$ cat config.mk
export PLATFORM = ihp-sg13g2
export DESIGN_NAME = addsub_unit
export DESIGN_NICKNAME = d
export VERILOG_FILES = /design/src/rtl/addsub_unit.sv
export SDC_FILE = /design/constraint.sdc
export NUM_CORES = 1
export LEC_CHECK = 0
export ABC_CLOCK_PERIOD_IN_PS = 2500
export BUFFER_PORTS_ARGS = -buffer_cell sg13g2_buf_2
export CAP_MARGIN = 20
export CELL_PAD_IN_SITES_DETAIL_PLACEMENT = 1
export CELL_PAD_IN_SITES_GLOBAL_PLACEMENT = 2
export CORE_UTILIZATION = 37
export CTS_CLUSTER_SIZE = 6
export DETAILED_ROUTE_END_ITERATION = 7
export GPL_ROUTABILITY_DRIVEN = 0
export PLACE_DENSITY_LB_ADDON = 0.2
export SLEW_MARGIN = 20
export SYNTH_ARGS = -nofsm -noshare
export SYNTH_HDL_FRONTEND = slang
export SYNTH_SLANG_ARGS = --single-unit
$ cat constraint.sdc
create_clock -name sig_clock -period 2.5 [get_ports sig_clock]
set_clock_uncertainty 0.15 [all_clocks]
set_input_delay 0.5 -clock sig_clock [delete_from_list [all_inputs] [get_ports sig_clock]]
set_output_delay 0.5 -clock sig_clock [all_outputs]
set_load 0.02 [all_outputs]
$ cat src/rtl/addsub_unit.sv
// Two-stage pipelined add/subtract unit.
// Stage 1 holds the per-unit results; stage 2 registers the selected result.
module addsub_unit #(
   parameter int LENGTH = 16
) (
   input  logic              sig_clock,
   input  logic              sig_rst,
   input  logic [1:0]        operation,
   input  logic [LENGTH-1:0] sig_ina,
   input  logic [LENGTH-1:0] sig_inb,
   output logic [LENGTH:0]   sig_out,
   output logic              sig_valid
);

   localparam logic [1:0] OP_SUB = 2'b01;
   localparam logic [1:0] OP_ADD = 2'b10;

   logic              add_en;
   logic              sub_en;
   logic [LENGTH:0]   add_q;
   logic [LENGTH:0]   sub_q;
   logic [1:0]        op_q;
   logic [LENGTH:0]   ext_a;
   logic [LENGTH:0]   ext_b;

   assign add_en = operation[1] & ~operation[0];
   assign sub_en = operation[0] & ~operation[1];
   assign ext_a  = {1'b0, sig_ina};
   assign ext_b  = {1'b0, sig_inb};

   // Idle unit keeps its last result; op_q picks the matching one later.
   always_ff @(posedge sig_clock or negedge sig_rst) begin
      if (!sig_rst) begin
         add_q <= '0;
         sub_q <= '0;
         op_q  <= 2'b00;
      end else begin
         if (add_en) add_q <= ext_a + ext_b;
         if (sub_en) sub_q <= ext_a - ext_b;
         op_q <= operation;
      end
   end

   always_ff @(posedge sig_clock or negedge sig_rst) begin
      if (!sig_rst) begin
         sig_out   <= '0;
         sig_valid <= 1'b0;
      end else begin
         unique case (op_q)
            OP_SUB: begin
               sig_out   <= sub_q;
               sig_valid <= 1'b1;
            end
            OP_ADD: begin
               sig_out   <= add_q;
               sig_valid <= 1'b1;
            end
            default: begin
               sig_out   <= '0;
               sig_valid <= 1'b0;
            end
         endcase
      end
   end

endmodule

==> metrics list <==
* Outcome: complete, no violations
- Maximum number of pins on one net before global-route repair: 9
- The initial antenna violation count is 0.
* Max H-tree Level: 3
- Sequential share of the synthesized area: 0.441
- Area growth from synthesis to final layout: 11.4%
- Mapped Avg Cell Area: 15.0 um^2
* Number of nets with antenna violations after detailed routing: 0
- Fraction of layout instances using a drive strength above 1: 0.135
- Clock sink total: 54
* Number of max-fanout violations in the final report: 0
* All-Layer GR Usage: 0.0633
- The netlist uses 29 different library cells.
- CTS Buf Count: 9
- Post-CTS repair changed the size of 0 cells.
* Wire per inst: about 25 um
* Number of placement rows: 33
* Clock tree from TritonCTS: built
- Overall overflow remaining after global route: 0
- Dominant cell type by area after synthesis: dfrbpq_1
- Post-layout min period: 2.28 ns
- The number of antenna diodes in the final layout is 0.
- Based on the critical path, the design can be clocked at up to 0.438 GHz.
* Wire length after detailed routing: 11900 um
* Area after detailed placement: 6540 um^2
- Drt via density: 6.03
- The share of synthesized area in the top cell type comes to 0.441.
* Longest Clk Path Bufs: 2
- The later pin in the worst-skew pair is clocked with a latency of around 0.23 ns.
- The setup path with the least slack is of type in2reg.
- In this run the power density over the cells is ~310 nW/um^2.
- The critical path starts at sig_inb[0].
* Number of DRC markers after the initial detailed-route iteration: 116
- The worst setup path is captured at a register.
* Post-route DRC: 0
- Detailed-placement wirelength estimate: about 10000 um
- Max_slew headroom: 0.896
- Tap insertion was completed with 0 tapcells.
- The count of cells in the finished layout, fillers not included, comes to 480.
- Worst vdd rail ir drop: 4.47 mV
- Post-synthesis cell area: 6000 um^2
* Vias in the first global route: 3170
- Fill cells: 1157
- Total vias in the final route: 2896
- Horizontal die dimension: roughly 160 um
- The analysis attributes to cell leakage a power of 554 nW.
* Total of warnings raised by yosys: 1
- Critical Path Fanout Max: 5
- The number of setup buffers added after CTS is 0.
- I/O pin count: 54
- The tree is rooted in a buf_4.
- After routing the design area is roughly 6700 um^2.
- Fin. Hold Viols: 0
- Actual slew at the worst max-slew pin: 0.260 ns
- The first global-routing pass estimated 19200 um of wire.
- Endpoint arrival time on the critical path: 2.24 ns
- RSZ-0062 raised after global routing: false
* Core Area: 15800 um^2
- Worst hold path class: reg2reg
- Metal3 layer wire length in the routed design: roughly 5700 um
- Count of pins over their slew limit: 0
- Max-cap violations in this run came to 0.
- The die covers around 26000 um^2.
- In this run the most critical hold path is launched from sub_q[15]$_DFFE_PN0P_.
- Final Net Count: 516
- Synthesized Nets: 436
- The initial utilization of the core area, before any placement, comes to 0.379.
* Wire length on Metal2: 6040 um
* Total placed cells including tap cells: 469
- Input/output buffers: 53
- Startpoint type of the worst setup path: input pin
- Hold repair after CTS inserted 0 buffers.
- The first detailed-routing pass ran for 4 iterations.
* Final setup vio count: 0
- Largest cells by area after synthesis: dfrbpq_1, o21ai_1, xnor2_1
- Post-route fraction of the period consumed by the critical path: 0.913
- Counting flops and latches in the post-synthesis netlist gives 54.
- STA puts the critical path data required time at 2.46 ns.
* Metal4 layer wire length in the routed design: 92 um
- Cells after synthesis: 400
* Vertical extent of the die: 162 um
- Reg-to-Reg Start: op_q[0]$_DFF_PN0_
* Clock transition at the registers of the reported paths: 0.05 ns
* Worst hold slack after final layout: around 0.14 ns
==> critical path: stages <==
cell	delay, ns
buf_2	0.08
nor2b_1	0.11
a221oi_1	0.16
a221oi_1	0.17
nor4_1	0.24
nor4_1	0.11
or4_1	0.24
a221oi_1	0.19
nor2_1	0.13
o21ai_1	0.14
xnor2_1	0.10
o21ai_1	0.08
==> worst paths after layout <==
path                                          to  slack, ns  cells after the start
min in group asynchronous  sig_out[15]$_DFF_PN0_       0.35                      1
setup / recovery           sub_q[14]$_DFFE_PN0P_       0.22                     12
hold reg to reg            sub_q[15]$_DFFE_PN0P_       0.14                      2
setup reg to reg           sig_out[13]$_DFF_PN0_       1.50                      4
hold / removal             sub_q[15]$_DFFE_PN0P_       0.14                      2
max in group asynchronous   add_q[7]$_DFFE_PN0P_       1.29                      3
==> power breakdown <==
part           switching, mW  internal, mW  total, mW
logic                  0.225         0.165      0.390
clock network          0.170         0.135      0.305
registers             0.0448          1.36       1.40
total                  0.439          1.66       2.10
==> cell families after synthesis <==
group / after synthesis / share of synthesized area
compound gates: 110 / 0.188
flops: 54 / 0.441
buf+inv: 55 / 0.0638
mux: 6 / 0.0182
xor+xnor: 41 / 0.0992
simple gates: 134 / 0.189
==> stage by stage <==
step	util	worst slack, ns	power (mW)	setup TNS, ns
global route	0.423	0.0840	2.21	0
CTS	0.423	0.225	2.12	0
floorplan	-	0.179	1.66	0
global placement	0.414	0.0279	1.81	0
finish	0.423	0.217	2.10	0
detailed placement	0.414	-0.0229	1.82	-0.0601
==> cell usage after synthesis, drive strengths merged <==
cell	count
a21o	7
a221oi	11
nand4	2
o21ai	54
nor2b	11
or2	4
dfrbpq	54
nor4	5
nand2	50
a22oi	22
xor2	11
nand2b	10
xnor2	30
nor2	22
or3	2
or4	3
nand3	8
and3	1
mux2	6
nor3	9
buf	17
and2	7
a21oi	16
inv	38
==> metal layers <==
layer   global-route usage  vias to the layer above  share of wire
Metal5                   0                        -              0
Metal4                   0                        0         0.0078
Metal3               0.106                       19           0.48
Metal2               0.151                     1313           0.51
Metal1                   -                     1564              -
==> flip-flops by register name (all words and copies together), names as in the netlist <==
| register | flops |
|---|---|
| sig_out | 17 |
| sig_valid | 1 |
| add_q | 17 |
| sub_q | 17 |
| op_q | 2 |
==> cell usage in the layout (no fill, tap or decap), drive strengths merged <==
cell type  count
dfrbpq        54
or4            3
and2           7
o21ai         54
nor2          22
or2            4
inv           40
nor4           5
or3            2
and3           1
a221oi        11
nand2         50
nor3           9
nand4          2
xnor2         30
a21o           7
a21oi         16
xor2          11
mux2           6
nand2b        10
nor2b         11
a22oi         22
nand3          8
buf           95
==> final cells by class <==
class,instances,area (um^2),share of cell area
Clock inverter,2,10.9,0.00163
Sequential cell,54,2650,0.396
Timing Repair Buffer,86,720,0.108
Clock buffer,9,131,0.0195
Multi-Input combinational cell,291,2970,0.444
Inverter,38,207,0.0309
(Power assumes the default switching activity.)
